File: src/rtl/uart_alu_frame_ctrl.sv
`default_nettype none
// ============================================================================
// Module   : uart_alu_frame_ctrl
// Purpose  : Framed command controller between UART byte FIFOs and an ALU.
//            Frame in : SYNC, A (NBYTES, LSB first), B (NBYTES, LSB first),
//                       opcode, XOR checksum of A/B/opcode bytes.
//            Frame out: status byte (00 ok, 01 checksum, 02 timeout), then
//                       NBYTES result bytes LSB first when status is 00.
// Ports    : clk, reset (async active-low)
//            rx_empty/r_data/rd_uart   - rx FIFO (first-word fall-through)
//            tx_full/w_data/wr_uart    - tx FIFO
//            a/b/op -> ALU, res <- ALU (combinational)
//            busy, frame_cnt, err_cnt  - status and saturating counters
// Revision : 1.0 - initial framed release
// ============================================================================
module uart_alu_frame_ctrl #(
    parameter int              DBIT    = 8,
    parameter int              NBYTES  = 2,
    parameter logic [DBIT-1:0] SYNC    = 8'hA5,
    parameter int              TIMEOUT = 2000000,
    parameter int              TO_BIT  = 21
) (
    input  logic                   clk,
    input  logic                   reset,
    input  logic                   rx_empty,
    input  logic [DBIT-1:0]        r_data,
    output logic                   rd_uart,
    input  logic                   tx_full,
    output logic                   wr_uart,
    output logic [DBIT-1:0]        w_data,
    output logic [DBIT*NBYTES-1:0] a,
    output logic [DBIT*NBYTES-1:0] b,
    output logic [DBIT-1:0]        op,
    input  logic [DBIT*NBYTES-1:0] res,
    output logic                   busy,
    output logic [7:0]             frame_cnt,
    output logic [7:0]             err_cnt
);

    localparam int              W        = DBIT * NBYTES;
    localparam int              IDX_W    = (NBYTES > 1) ? $clog2(NBYTES) : 1;
    localparam logic [IDX_W-1:0] LAST_IDX = IDX_W'(NBYTES - 1);
    localparam logic [TO_BIT-1:0] TO_LAST = TO_BIT'(TIMEOUT - 1);
    localparam logic [DBIT-1:0] ST_OK    = DBIT'(8'h00);
    localparam logic [DBIT-1:0] ST_CHK   = DBIT'(8'h01);
    localparam logic [DBIT-1:0] ST_TO    = DBIT'(8'h02);

    typedef enum logic [3:0] {
        IDLE    = 4'd0,
        RX_A    = 4'd1,
        RX_B    = 4'd2,
        RX_OP   = 4'd3,
        RX_CHK  = 4'd4,
        EXEC    = 4'd5,
        TX_STAT = 4'd6,
        TX_RES  = 4'd7
    } state_t;

    state_t            state, state_nx;
    logic [IDX_W-1:0]  byte_idx;
    logic [DBIT-1:0]   chk;
    logic [DBIT-1:0]   status;
    logic [DBIT-1:0]   shadow_op;
    logic [W-1:0]      shadow_a, shadow_b, result;
    logic [TO_BIT-1:0] to_cnt;

    logic in_frame, pop, push, last_idx, timeout;

    // in_frame covers only the states where the inter-byte timer runs
    assign in_frame = (state == RX_A) || (state == RX_B) ||
                      (state == RX_OP) || (state == RX_CHK);
    // reset gates the pop strobe so it stays low while reset is asserted
    assign pop      = reset && !rx_empty && ((state == IDLE) || in_frame);
    assign push     = !tx_full && ((state == TX_STAT) || (state == TX_RES));
    assign last_idx = (byte_idx == LAST_IDX);
    // a byte present in the expiry cycle is consumed instead of timing out
    assign timeout  = in_frame && rx_empty && (to_cnt == TO_LAST);

    always_ff @(posedge clk or negedge reset) begin
        if (!reset) begin
            state <= IDLE;
        end else begin
            state <= state_nx;
        end
    end

    always_comb begin
        state_nx = state;
        rd_uart  = pop;
        wr_uart  = push;
        busy     = (state != IDLE);
        w_data   = '0;
        case (state)
            IDLE:    if (pop && (r_data == SYNC)) state_nx = RX_A;
            RX_A:    if (pop && last_idx) state_nx = RX_B;
                     else if (timeout)    state_nx = TX_STAT;
            RX_B:    if (pop && last_idx) state_nx = RX_OP;
                     else if (timeout)    state_nx = TX_STAT;
            RX_OP:   if (pop)             state_nx = RX_CHK;
                     else if (timeout)    state_nx = TX_STAT;
            RX_CHK:  if (pop)             state_nx = (r_data == chk) ? EXEC : TX_STAT;
                     else if (timeout)    state_nx = TX_STAT;
            EXEC:    state_nx = TX_STAT;
            TX_STAT: begin
                w_data = status;
                if (push) state_nx = (status == ST_OK) ? TX_RES : IDLE;
            end
            TX_RES: begin
                w_data = result[byte_idx*DBIT +: DBIT];
                if (push && last_idx) state_nx = IDLE;
            end
            default: state_nx = IDLE;
        endcase
    end

    always_ff @(posedge clk or negedge reset) begin
        if (!reset) begin
            byte_idx  <= '0;
            chk       <= '0;
            status    <= '0;
            shadow_a  <= '0;
            shadow_b  <= '0;
            shadow_op <= '0;
            result    <= '0;
            to_cnt    <= '0;
            a         <= '0;
            b         <= '0;
            op        <= '0;
            frame_cnt <= '0;
            err_cnt   <= '0;
        end else begin
            case (state)
                IDLE: begin
                    if (pop && (r_data == SYNC)) begin
                        chk      <= '0;
                        byte_idx <= '0;
                        to_cnt   <= '0;
                    end
                end
                RX_A, RX_B, RX_OP, RX_CHK: begin
                    if (pop) begin
                        to_cnt <= '0;
                        case (state)
                            RX_A: begin
                                shadow_a[byte_idx*DBIT +: DBIT] <= r_data;
                                chk      <= chk ^ r_data;
                                byte_idx <= last_idx ? '0 : byte_idx + 1'b1;
                            end
                            RX_B: begin
                                shadow_b[byte_idx*DBIT +: DBIT] <= r_data;
                                chk      <= chk ^ r_data;
                                byte_idx <= last_idx ? '0 : byte_idx + 1'b1;
                            end
                            RX_OP: begin
                                shadow_op <= r_data;
                                chk       <= chk ^ r_data;
                            end
                            default: begin
                                // ALU operands are loaded here so res is
                                // already settled during the EXEC cycle
                                if (r_data == chk) begin
                                    a  <= shadow_a;
                                    b  <= shadow_b;
                                    op <= shadow_op;
                                end else begin
                                    status <= ST_CHK;
                                    if (err_cnt != 8'hFF) err_cnt <= err_cnt + 8'd1;
                                end
                            end
                        endcase
                    end else if (timeout) begin
                        to_cnt <= '0;
                        status <= ST_TO;
                        if (err_cnt != 8'hFF) err_cnt <= err_cnt + 8'd1;
                    end else begin
                        to_cnt <= to_cnt + 1'b1;
                    end
                end
                EXEC: begin
                    result   <= res;
                    status   <= ST_OK;
                    byte_idx <= '0;
                    if (frame_cnt != 8'hFF) frame_cnt <= frame_cnt + 8'd1;
                end
                TX_RES: begin
                    if (push) byte_idx <= last_idx ? '0 : byte_idx + 1'b1;
                end
                default: ;
            endcase
        end
    end

endmodule
`default_nettype wire

File: config.mk
export PLATFORM = ihp-sg13g2
export DESIGN_NAME = uart_alu_frame_ctrl
export DESIGN_NICKNAME = d
export VERILOG_FILES = /design/src/rtl/uart_alu_frame_ctrl.sv
export SDC_FILE = /design/constraint.sdc
export NUM_CORES = 1
export LEC_CHECK = 0
export ABC_AREA = 1
export BUFFER_PORTS_ARGS = -buffer_cell sg13g2_buf_4
export CELL_PAD_IN_SITES_DETAIL_PLACEMENT = 0
export CELL_PAD_IN_SITES_GLOBAL_PLACEMENT = 1
export CORE_ASPECT_RATIO = 1.25
export CORE_MARGIN = 20
export CORE_UTILIZATION = 38
export CTS_BUF_LIST = sg13g2_buf_8
export DETAILED_ROUTE_END_ITERATION = 6
export PLACE_DENSITY_LB_ADDON = 0.1
export SLEW_MARGIN = 10
export SYNTH_ARGS = -nofsm -noshare
export SYNTH_HDL_FRONTEND = slang
export SYNTH_SLANG_ARGS = --single-unit
export TNS_END_PERCENT = 5
File: constraint.sdc
create_clock -name clk -period 1.75 [get_ports clk]
set_clock_uncertainty 0.2 [all_clocks]
set_input_delay 0.35 -clock clk [delete_from_list [all_inputs] [get_ports clk]]
set_output_delay 0.35 -clock clk [all_outputs]
set_load 0.005 [all_outputs]
==> impl_results.md, run 1 <==
- Core region area: 0.03017 mm²
- Failing checks: max-fanout violations
- CTS sink cnt: 147
- CTS tree: built
- P_int: 8.868 mW
- Critical Path End Type: flop
- Syn. warnings: 1
- CTS buffer count: 49
- Synthesized net count: 648
- Via density: 5.867
- Grt total ovfl: 0
- Total wire length: 23,740 µm
- Post-synthesis mux area share: 0.07896
- Reg2reg start: to_cnt[2]
- Max FO, Critical Path: 3
- Sum of negative setup slack: 0 ns
- R2R depth: 12
- Reg2reg setup slack: 0.02 ns
- P_leak: 1037 nW
- Cell area after synthesis: 0.01172 mm²
- Tap cells: 0
- Post-synthesis xor/xnor area fraction: 0.02353
- Nets: 886
- Min Clock Period, post-route: 1.733 ns
- Initial DRC count: 220
- Commonest non-fill, non-tap cell in the layout: dfrbpq_1
- Largest net degree at the start of global routing: 17
- Top Ports: 95
- Sequential share of power: 0.527
- Arr. time, crit path: 1.72 ns
- Placed Area: 0.01372 mm²
- First-pass GRT wire length: 36,560 µm
- Yosys reg bits: 147
- Initial antenna violation count: 0
- Fmax: 0.5769 GHz
- Maxcap violations: 0
- Crit path kind: flop to flop
- RSZ-0062 raised after global routing: true
- Final ANT Viol Nets: 0
- Placer congestion estimate: 0.5011
- Min-delay worst type: input pin to flop
- GR Util All Layers: 0.06924
- Vias in the first global route: 5,309
- Clock latency at the later pin of the worst-skew pair: 0.31 ns
- Root Buffer Master: buf_8
- CP Launch Type: flop
- CTS H-Tree Depth: 5
- Clk pwr share: 0.273
- Dpl hpwl: 17,980 µm
- Final Setup Violations: 0
- Routed wl Metal4: 388 µm
- Main combinational cell family by area after synthesis: simple AND/OR/NAND/NOR gates
- VDD IR-drop max: 0.008819 V
- Final design utilization: 0.5050
- Fin. Hold Viols: 0
- Final slew viol count: 0
- Clock transition at path regs: 0.03 ns
- WHS: 0.03603 ns
- Pre-antenna DRT Iters: 4
- Drt drc: 0
- IO buf count: 94
- CP endpoint: to_cnt[20]
- Crit path from: to_cnt[2]
- Clock Path Buffers: 3
- Fin crit share: 0.9905
- Combinational share of power: 0.200
- Worst Path Required: 1.73 ns
- Sequential-to-total area share from yosys stat: 0.6145
- Inserted Diodes: 0
- Slew HR: 0.8508
- Proportion of layout cells with a drive suffix above 1: 0.2336
- Max-fanout violation count: 1
- Sw Ratio: 0.2264
- Die Wd: 197.1 µm
- Routed vias: 5,098
- Metal2 WL: 13,670 µm
- Status: finished, violations left
- Row count: 51
- NetSw: 2.596 mW
- Final Cell Area: 0.01523 mm²
- Initial Util: 0.3885
- Post-Synthesis Cells: 620
- Cell Pwr Density: 752.6 mW/mm²
- Syn Area/Cell: 18.90 µm²
- Wire per inst: 27.32 µm
- Synth-to-Final Area Change: 29.99%
- Die Span Y: 236.3 µm
- Synth unique cells: 27
- Worst r2r dst: to_cnt[20]
- Most frequent cells in the layout: 145 x dfrbpq_1, 101 x buf_4, 85 x nand2_1, 78 x o21ai_1, 75 x inv_1
- Final total power: 11.47 mW
- Worst slew pin tran: 0.3740 ns
- Die area: 0.04658 mm²
- Metal3 routed WL: 9635 µm
- Post-synthesis compound-gate area fraction: 0.08577
- Simple-gate share of the synthesized area: 0.1500
-- layout make-up --
type                            instances  area [µm²]
Fill cell                            1725       14930
Clock buffer                           49        1156
Multi-Input combinational cell        385        3992
Sequential cell                       147        7205
Clock inverter                         13       70.76
Inverter                               68       381.0
Timing Repair Buffer                  207        2429
-- power by group through the flow --
stage / clock network [mW] / registers, mW / logic [mW]
2_1_floorplan: 0 / 5.97 / 1.31
6_report: 3.13 / 6.04 / 2.30
5_1_grt: 3.36 / 6.11 / 2.55
4_1_cts: 3.18 / 6.04 / 2.23
3_5_place_dp: 0 / 6.07 / 2.21
3_3_place_gp: 0 / 6.06 / 2.17
-- synthesized netlist by cell type, drive strengths merged --
library cell	n	area share
nor2	36	0.024
nor3	14	0.015
nand2b	6	0.0046
and2	2	0.0015
buf	20	0.015
nor4	4	0.0037
dfrbpq	147	0.61
and3	2	0.0022
nand3	24	0.019
a22oi	2	0.0019
xor2	11	0.014
xnor2	8	0.0099
inv	68	0.032
nand4	19	0.018
a21oi	29	0.022
mux2	51	0.079
nor2b	8	0.0065
o21ai	78	0.060
nand3b	1	0.0011
a21o	1	0.0011
nand2	89	0.056
-- flip-flops by register name, indices dropped and copies added (netlist names) --
signal and flops:
a 16, b 16, byte_idx 1, chk 8, err_cnt 8, frame_cnt 8, op 8, result 16
shadow_a 16, shadow_b 16, shadow_op 8, state 3, status 2, to_cnt 21
-- worst max-delay path: stages, from the launching register on --
cell and delay, ns:
dfrbpq_1 0.19, inv_2 0.04, nor3_2 0.10, nand4_1 0.12, buf_2 0.11, nor3_2 0.10
nand4_1 0.17, nor3_2 0.14, nand4_1 0.11, buf_2 0.12, nor2_2 0.06, nand4_1 0.09
nand2_1 0.06
-- how the worst min path moves through the flow --
stage	start	end	slack, ns	cells after the start
6_report	r_data[3]	shadow_op[3]	0.04	3
3_5_place_dp	shadow_b[3]	shadow_b[3]	0.08	2
3_3_place_gp	shadow_a[3]	shadow_a[3]	0.08	2
5_1_grt	res[15]	result[15]	0.00007	2
4_1_cts	r_data[3]	shadow_op[3]	0.01	3
2_1_floorplan	shadow_a[0]	shadow_a[0]	0.07	2
-- cells by family after synthesis --
kind of cell | Yosys count
compound gates | 110
xor+xnor | 19
buf+inv | 88
flops | 147
mux | 51
simple gates | 205
-- stage by stage --
stage	instances	setup slack, ns
after CTS	853	-0.007758
after global routing	869	-0.1681
after global placement	790	-0.006711
after floorplan	620	0.08431
final	869	0.01661
after detailed placement	790	-0.02053
-- repair_timing --
| action | 4_1_cts | 5_1_grt |
|---|---|---|
| hold buffers | 0 | 10 |
| gates resized for setup | 5 | 16 |
| endpoints found under the hold margin | 0 | 10 |
| setup buffers | 1 | 6 |
| cloned | 0 | 0 |
| pin swaps | 0 | 2 |
| setup endpoints to repair | 11 | 31 |
-- per-layer routing --
| metal | GRT usage | vias to the layer above | share of wire |
|---|---|---|---|
| Metal1 | - | 2700 | - |
| Metal2 | 0.1843 | 2318 | 0.58 |
| Metal3 | 0.1026 | 77 | 0.41 |
| Metal4 | 0 | 3 | 0.016 |
| Metal5 | 0 | - | 0.0020 |
(Power assumes the default switching activity.)
==> run 2: changes to the inputs <==
==> constraint.sdc (replaced) <==
create_clock -name clk -period 1.5 [get_ports clk]
set_clock_uncertainty 0.2 [all_clocks]
set_input_delay 0.3 -clock clk [delete_from_list [all_inputs] [get_ports clk]]
set_output_delay 0.3 -clock clk [all_outputs]
set_load 0.005 [all_outputs]
==> run 2 against run 1 <==
Compared with the run above: sequential power grew 16%; the flow finishes with violations (max-fanout violations, negative setup slack); utilization rose by 3.5 points; largest power group unchanged; first-iteration DRC count increased by 0.91%; cell area grew 7.0%; wire length rose by 0.71%; critical path depth grew 4; combinational power up 32%.
==> impl_results.md, run 2 (synthesis results as in run 1) <==
- CTS tree: built (unchanged)
- Critical Path End Type: flop (unchanged)
- Worst r2r dst: byte_idx (was to_cnt[20])
- Vias in the first global route: 5,699 (was 5,309)
- CTS buffer count: 49 (unchanged)
- Largest reg by FF count: to_cnt (unchanged)
- Top Ports: 95 (unchanged)
- Max FO, Critical Path: 5 (was 3)
- IO buf count: 94 (unchanged)
- Final worst slack: -0.2316 ns (was 0.01661 ns)
- R2R depth: 16 (was 12)
- Sum of negative setup slack: -4.992 ns (was 0 ns)
- Inserted Diodes: 0 (unchanged)
- Die area: 0.04658 mm² (unchanged)
- Maxcap violations: 0 (unchanged)
- Die Span Y: 236.3 µm (unchanged)
- P_leak: 983.3 nW (was 1037 nW)
- Most frequent cells in the layout: 143 x dfrbpq_1, 133 x buf_1, 108 x buf_4, 84 x nand2_1, 78 x o21ai_1 (was 145 x dfrbpq_1, 101 x buf_4, 85 x nand2_1, 78 x o21ai_1, 75 x inv_1)
- Proportion of layout cells with a drive suffix above 1: 0.2534 (was 0.2336)
- Pre-antenna DRT Iters: 4 (unchanged)
- Fin crit share: 1.154 (was 0.9905)
- Clk pwr share: 0.266 (was 0.273)
- CTS H-Tree Depth: 5 (unchanged)
- Initial antenna violation count: 0 (unchanged)
- Worst slew pin tran: 0.2474 ns (was 0.3740 ns)
- Min Clock Period, post-route: 1.732 ns (was 1.733 ns)
- Worst Path Required: 1.48 ns (was 1.73 ns)
- Drt drc: 0 (unchanged)
- Failing checks: max-fanout violations, negative setup slack (was max-fanout violations)
- DP Worst Slack: -0.2177 ns (was -0.02053 ns)
- Sw Ratio: 0.2294 (was 0.2264)
- CP Launch Type: flop (unchanged)
- Final Setup Violations: 30 (was 0)
- Clock transition at path regs: 0.03 ns (about the same)
- Via density: 5.556 (was 5.867)
- Core region area: 0.03017 mm² (unchanged)
- Clock Path Buffers: 3 (unchanged)
- Hold path endpoint: shadow_op[2] (was shadow_op[3])
- Largest net degree at the start of global routing: 17 (unchanged)
- Critical path cell sequence: buf_2 > inv_1 > nor2_2 > buf_1 > buf_1 > buf_1 > buf_1 > buf_1 > buf_1 > buf_1 > buf_1 > buf_1 > buf_1 > buf_1 > o21ai_1 > o21ai_1 (was inv_2 > nor3_2 > nand4_1 > buf_2 > nor3_2 > nand4_1 > nor3_2 > nand4_1 > buf_2 > nor2_2 > nand4_1 > nand2_1)
- Sequential share of power: 0.513 (was 0.527)
- Reg2reg start: state[0] (was to_cnt[2])
- Critical path's most frequent cell: buf_1 (was nand4_1)
- Fmax: 0.5775 GHz (was 0.5769 GHz)
- Placer congestion estimate: 0.5415 (was 0.5011)
- Arr. time, crit path: 1.71 ns (was 1.72 ns)
- Total wire length: 23,910 µm (was 23,740 µm)
- Max FFs per register: 21 (unchanged)
- Placed Area: 0.01434 mm² (was 0.01372 mm²)
- WHS Path Cells: 4 (was 3)
- Nets: 975 (was 886)
- Min-delay src: r_data[2] (was r_data[3])
- Synth-to-Final Area Change: 39.09% (was 29.99%)
- Crit path kind: flop to flop (unchanged)
- Routed vias: 5,328 (was 5,098)
- Combinational share of power: 0.221 (was 0.200)
- RSZ-0062 raised after global routing: true (unchanged)
- Reg2reg setup slack: -0.23 ns (was 0.02 ns)
- Final slew viol count: 0 (unchanged)
- Tap cells: 0 (unchanged)
- Initial DRC count: 222 (was 220)
- Min-delay worst type: input pin to flop (unchanged)
- Grt total ovfl: 0 (unchanged)
- Fin. Hold Viols: 0 (unchanged)
- VDD IR-drop max: 0.01417 V (was 0.008819 V)
- Cell Pwr Density: 840.9 mW/mm² (was 752.6 mW/mm²)
- GR Util All Layers: 0.07085 (was 0.06924)
- Commonest non-fill, non-tap cell in the layout: dfrbpq_1 (unchanged)
- WHS: 0.04000 ns (was 0.03603 ns)
- Clock latency at the later pin of the worst-skew pair: 0.31 ns (about the same)
- First-pass GRT wire length: 37,830 µm (was 36,560 µm)
- Root Buffer Master: buf_8 (unchanged)
- Status: finished, violations left (unchanged)
- NetSw: 3.144 mW (was 2.596 mW)
- Wire per inst: 24.93 µm (was 27.32 µm)
- Slew HR: 0.9013 (was 0.8508)
- Max-fanout violation count: 1 (unchanged)
- P_int: 10.56 mW (was 8.868 mW)
- Slowest CP cell: dfrbpq_1 (unchanged)
- Dpl hpwl: 18,370 µm (was 17,980 µm)
- Initial Util: 0.3885 (unchanged)
- Final ANT Viol Nets: 0 (unchanged)
- Final Cell Area: 0.01630 mm² (was 0.01523 mm²)
- Die Wd: 197.1 µm (unchanged)
- Row count: 51 (unchanged)
- CTS sink cnt: 147 (unchanged)
- CP peak stage delay: 0.20 ns (was 0.19 ns)
[run 2: changes by cell type in the layout (fill, tap and decap cells not counted), moves of 7 or more]
cell / change
buf_1: +62
buf_4: +7
buf_8: +8
dlygate4sd3_1: +9
nor2_1: -8
nor2_2: +8
[run 2: timing repair]
| action | 4_1_cts | 5_1_grt |
|---|---|---|
| resized for setup | 21 | 29 |
| pin swaps | 5 | 4 |
| setup endpoints to repair | 79 | 136 |
| setup buffers | 20 | 1 |
| endpoints found under the hold margin | 19 | 0 |
| hold buffers | 19 | 0 |
[run 2: worst max-delay path, delay by kind of cell (launching register included)]
family / cells / cell delay, ns
buf+inv: 13 / 0.97
flops: 1 / 0.20
compound gates: 2 / 0.15
simple gates: 1 / 0.10
[run 2: power by group through the flow]
| stage | registers [mW] | logic [mW] | clock network (mW) |
|---|---|---|---|
| final | 7.03 | 3.03 | 3.65 |
| after global routing | 7.11 | 3.37 | 3.90 |
| after CTS | 7.04 | 2.91 | 3.71 |
| after detailed placement | 7.07 | 2.69 | 0 |
| after global placement | 7.05 | 2.65 | 0 |
| after floorplan | 6.97 | 1.53 | 0 |
[run 2: worst max-delay path by stage]
stage	start	end	slack, ns	depth (start not counted)
6_report	state[0]	byte_idx	-0.23	16
5_1_grt	state[0]	byte_idx	-0.38	16
4_1_cts	to_cnt[2]	err_cnt[4]	-0.22	12
3_5_place_dp	to_cnt[2]	err_cnt[4]	-0.22	12
3_3_place_gp	r_data[4]	state[1]	-0.19	9
2_1_floorplan	to_cnt[1]	to_cnt[20]	-0.14	10
[run 2: layout make-up]
cell class | count | area (µm²)
clock buffer | 49 | 1156
inverter | 68 | 381.0
sequential | 147 | 7209
timing repair buffer | 296 | 3380
fill | 1670 | 13870
clock inverter | 14 | 76.20
multi-input combinational | 385 | 4099
[run 2: metrics by stage]
stage | util | total power, mW | instances
2_1_floorplan | - | 8.503 | 620
3_5_place_dp | 0.4755 | 9.760 | 856
4_1_cts | 0.5346 | 13.65 | 958
3_3_place_gp | 0.4755 | 9.701 | 856
6_report | 0.5404 | 13.71 | 959
5_1_grt | 0.5404 | 14.39 | 959
[run 2: metal layers]
metal | up-vias | wire length [µm] | global-route usage
Metal5 | - | 5 | 0
Metal4 | 2 | 390 | 0
Metal3 | 78 | 10090 | 0.1062
Metal2 | 2368 | 13430 | 0.1870
Metal1 | 2880 | - | -
==> run 3: changes to the inputs <==
--- a/config.mk
+++ b/config.mk
@@ -15,6 +15,7 @@
 export CTS_BUF_LIST = sg13g2_buf_8
 export DETAILED_ROUTE_END_ITERATION = 6
 export PLACE_DENSITY_LB_ADDON = 0.1
+export REMOVE_ABC_BUFFERS = 1
 export SLEW_MARGIN = 10
 export SYNTH_ARGS = -nofsm -noshare
 export SYNTH_HDL_FRONTEND = slang
==> run 3 against run 2 <==
Compared with the run above: the flow still finishes with violations (max-fanout violations, negative setup slack); clock-buffer cell count stayed put; combinational power is 7.9% higher; cell area is 1.5% higher; clock power hardly changed; largest power group unchanged; wire length is 2.3% higher; via count is 1.1% higher; critical path depth is 3 lower; hold slack better by 0.016 ns.
==> impl_results.md, run 3 (synthesis results as in run 1) <==
- Final ANT Viol Nets: 0 (unchanged)
- CP Launch Type: flop (unchanged)
- Critical Path End Type: flop (unchanged)
- Slowest CP cell: nand4_1 (was dfrbpq_1)
- IO buf count: 94 (unchanged)
- Die area: 0.04658 mm² (unchanged)
- Critical path cell sequence: buf_2 > nand3_1 > nor3_2 > nand4_1 > nor3_2 > nand4_1 > buf_2 > nor3_2 > nand4_1 > nand2_1 > nand2_1 > nand2_1 > nand2_1 (was buf_2 > inv_1 > nor2_2 > buf_1 > buf_1 > buf_1 > buf_1 > buf_1 > buf_1 > buf_1 > buf_1 > buf_1 > buf_1 > buf_1 > o21ai_1 > o21ai_1)
- Drt drc: 0 (unchanged)
- Worst slew pin tran: 0.2896 ns (was 0.2474 ns)
- Hold path endpoint: shadow_op[1] (was shadow_op[2])
- VDD IR-drop max: 0.01632 V (was 0.01417 V)
- Cell family with most CP delay: simple AND/OR/NAND/NOR gates (was buffers and inverters)
- Min-delay worst type: input pin to flop (unchanged)
- Min Clock Period, post-route: 1.738 ns (was 1.732 ns)
- GR Util All Layers: 0.07134 (was 0.07085)
- Initial Util: 0.3885 (unchanged)
- CTS buffer count: 49 (unchanged)
- Most frequent cells in the layout: 141 x dfrbpq_1, 138 x buf_1, 106 x buf_4, 79 x nand2_1, 78 x o21ai_1 (was 143 x dfrbpq_1, 133 x buf_1, 108 x buf_4, 84 x nand2_1, 78 x o21ai_1)
- Combinational share of power: 0.234 (was 0.221)
- Critical path's most frequent cell: nand2_1 (was buf_1)
- CP peak stage delay: 0.21 ns (was 0.20 ns)
- Final worst slack: -0.2377 ns (was -0.2316 ns)
- Commonest non-fill, non-tap cell in the layout: dfrbpq_1 (unchanged)
- Final Cell Area: 0.01655 mm² (was 0.01630 mm²)
- Metal2 WL: 13,970 µm (was 13,430 µm)
- Initial antenna violation count: 0 (unchanged)
- Arr. time, crit path: 1.73 ns (was 1.71 ns)
- Maxcap violations: 0 (unchanged)
- Wire per inst: 25.05 µm (was 24.93 µm)
- Placed cell count: 858 (was 856)
- Synth-to-Final Area Change: 41.20% (was 39.09%)
- Max-fanout violation count: 1 (unchanged)
- Worst Path Required: 1.49 ns (was 1.48 ns)
- Inserted Diodes: 0 (unchanged)
- Clock transition at path regs: 0.03 ns (about the same)
- Failing checks: max-fanout violations, negative setup slack (unchanged)
- Row count: 51 (unchanged)
- CTS sink cnt: 147 (unchanged)
- Reg2reg setup slack: -0.24 ns (was -0.23 ns)
- Die Span Y: 236.3 µm (unchanged)
- Core region area: 0.03017 mm² (unchanged)
- Sw Ratio: 0.2303 (was 0.2294)
- Final slew viol count: 0 (unchanged)
- Largest reg by FF count: to_cnt (unchanged)
- R2R depth: 13 (was 16)
- Pre-antenna DRT Iters: 4 (unchanged)
- P_leak: 976.1 nW (was 983.3 nW)
- Root Buffer Master: buf_8 (unchanged)
- CTS tree: built (unchanged)
- Sequential share of power: 0.505 (was 0.513)
- Proportion of layout cells with a drive suffix above 1: 0.2797 (was 0.2534)
- Total wire length: 24,450 µm (was 23,910 µm)
- Fmax: 0.5755 GHz (was 0.5775 GHz)
- Routed vias: 5,388 (was 5,328)
- Clock Path Buffers: 3 (unchanged)
- Grt total ovfl: 0 (unchanged)
- Fin. Hold Viols: 0 (unchanged)
- Placed Area: 0.01436 mm² (was 0.01434 mm²)
- Min-delay src: r_data[1] (was r_data[2])
- Reg2reg start: to_cnt[0] (was state[0])
- Slew HR: 0.8845 (was 0.9013)
- Nets: 993 (was 975)
- Max FFs per register: 21 (unchanged)
- Via density: 5.520 (was 5.556)
- Final design utilization: 0.5485 (was 0.5404)
- Die Wd: 197.1 µm (unchanged)
- Max FO, Critical Path: 2 (was 5)
- First-pass GRT wire length: 38,170 µm (was 37,830 µm)
- Worst path bufs/invs: 2 (was 13)
- Fin crit share: 1.158 (was 1.154)
- Crit path kind: flop to flop (unchanged)
- NetSw: 3.211 mW (was 3.144 mW)
- Status: finished, violations left (unchanged)
- Metal3 routed WL: 9901 µm (was 10,090 µm)
- Dpl hpwl: 18,430 µm (was 18,370 µm)
- Top Ports: 95 (unchanged)
- WHS Path Cells: 4 (unchanged)
- Tap cells: 0 (unchanged)
- Initial DRC count: 209 (was 222)
- CTS H-Tree Depth: 5 (unchanged)
- P_int: 10.73 mW (was 10.56 mW)
- Clock latency at the later pin of the worst-skew pair: 0.30 ns (was 0.31 ns)
- Clk pwr share: 0.260 (was 0.266)
- Placer congestion estimate: 0.5279 (was 0.5415)
- Final Setup Violations: 41 (was 30)
- Final total power: 13.94 mW (was 13.71 mW)
- Non-Filler Instances: 976 (was 959)
- RSZ-0062 raised after global routing: true (unchanged)
- Cell Pwr Density: 842.6 mW/mm² (was 840.9 mW/mm²)
- Routed wl Metal4: 583 µm (was 390 µm)
- Largest net degree at the start of global routing: 17 (unchanged)
- Vias in the first global route: 5,797 (was 5,699)
- Worst r2r dst: to_cnt[20] (was byte_idx)
## run 3: final cells by class
class | count | area [µm²]
inverters | 68 | 391.9
flip-flops and latches | 147 | 7212
multi-input cells | 385 | 4142
repair buffers | 314 | 3574
clock buffers | 49 | 1156
clock inverters | 13 | 70.76
fillers | 1654 | 13620
## run 3: power by group through the flow
stage / clock (mW) / sequential [mW] / combinational (mW)
after floorplan: 0 / 6.99 / 1.43
after CTS: 3.69 / 7.05 / 3.01
after detailed placement: 0 / 7.08 / 2.75
after global routing: 3.88 / 7.14 / 3.63
after global placement: 0 / 7.05 / 2.69
final: 3.63 / 7.05 / 3.27
## run 3: stage by stage
step	hold WS [ns]	worst slack [ns]	TNS [ns]
floorplan	0.06760	-0.7491	-41.16
global placement	0.07867	-0.2741	-26.94
detailed placement	0.08079	-0.2725	-25.40
CTS	0.03519	-0.2311	-3.424
global route	0.04104	-0.3426	-13.31
finish	0.05552	-0.2377	-4.607
## run 3: per-layer routing
| layer | vias to the layer above | GRT usage | part of all wire |
|---|---|---|---|
| Metal4 | 0 | 0.001062 | 0.024 |
| Metal3 | 98 | 0.1055 | 0.40 |
| Metal2 | 2385 | 0.1891 | 0.57 |
| Metal5 | - | 0 | 0 |
| Metal1 | 2905 | - | - |
## run 3: repair_timing
item,in CTS,in global routing
hold buffers,18,0
cloned,0,0
resized for setup,34,49
endpoints found under the setup margin,83,125
hold endpoints to repair,18,0
setup buffers,25,15
pin swaps,5,10
## run 3: worst reg2reg max path, stage by stage, from the launching register on
cell	delay (ns)
dfrbpq_2	0.19
buf_2	0.08
nand3_1	0.12
nor3_2	0.12
nand4_1	0.21
nor3_2	0.12
nand4_1	0.13
buf_2	0.11
nor3_2	0.07
nand4_1	0.10
nand2_1	0.05
nand2_1	0.06
nand2_1	0.04
nand2_1	0.04
## run 3: how the worst max path moves through the flow
stage                     startpoint          to  slack, ns  cells past startpoint
after global routing       to_cnt[2]  to_cnt[20]      -0.34                     13
final                      to_cnt[0]  to_cnt[20]      -0.24                     13
after CTS                  to_cnt[2]  to_cnt[20]      -0.23                     12
after floorplan            r_data[6]        a[0]      -0.75                      5
after global placement     r_data[6]       op[7]      -0.27                      8
after detailed placement   to_cnt[1]  to_cnt[20]      -0.27                     12
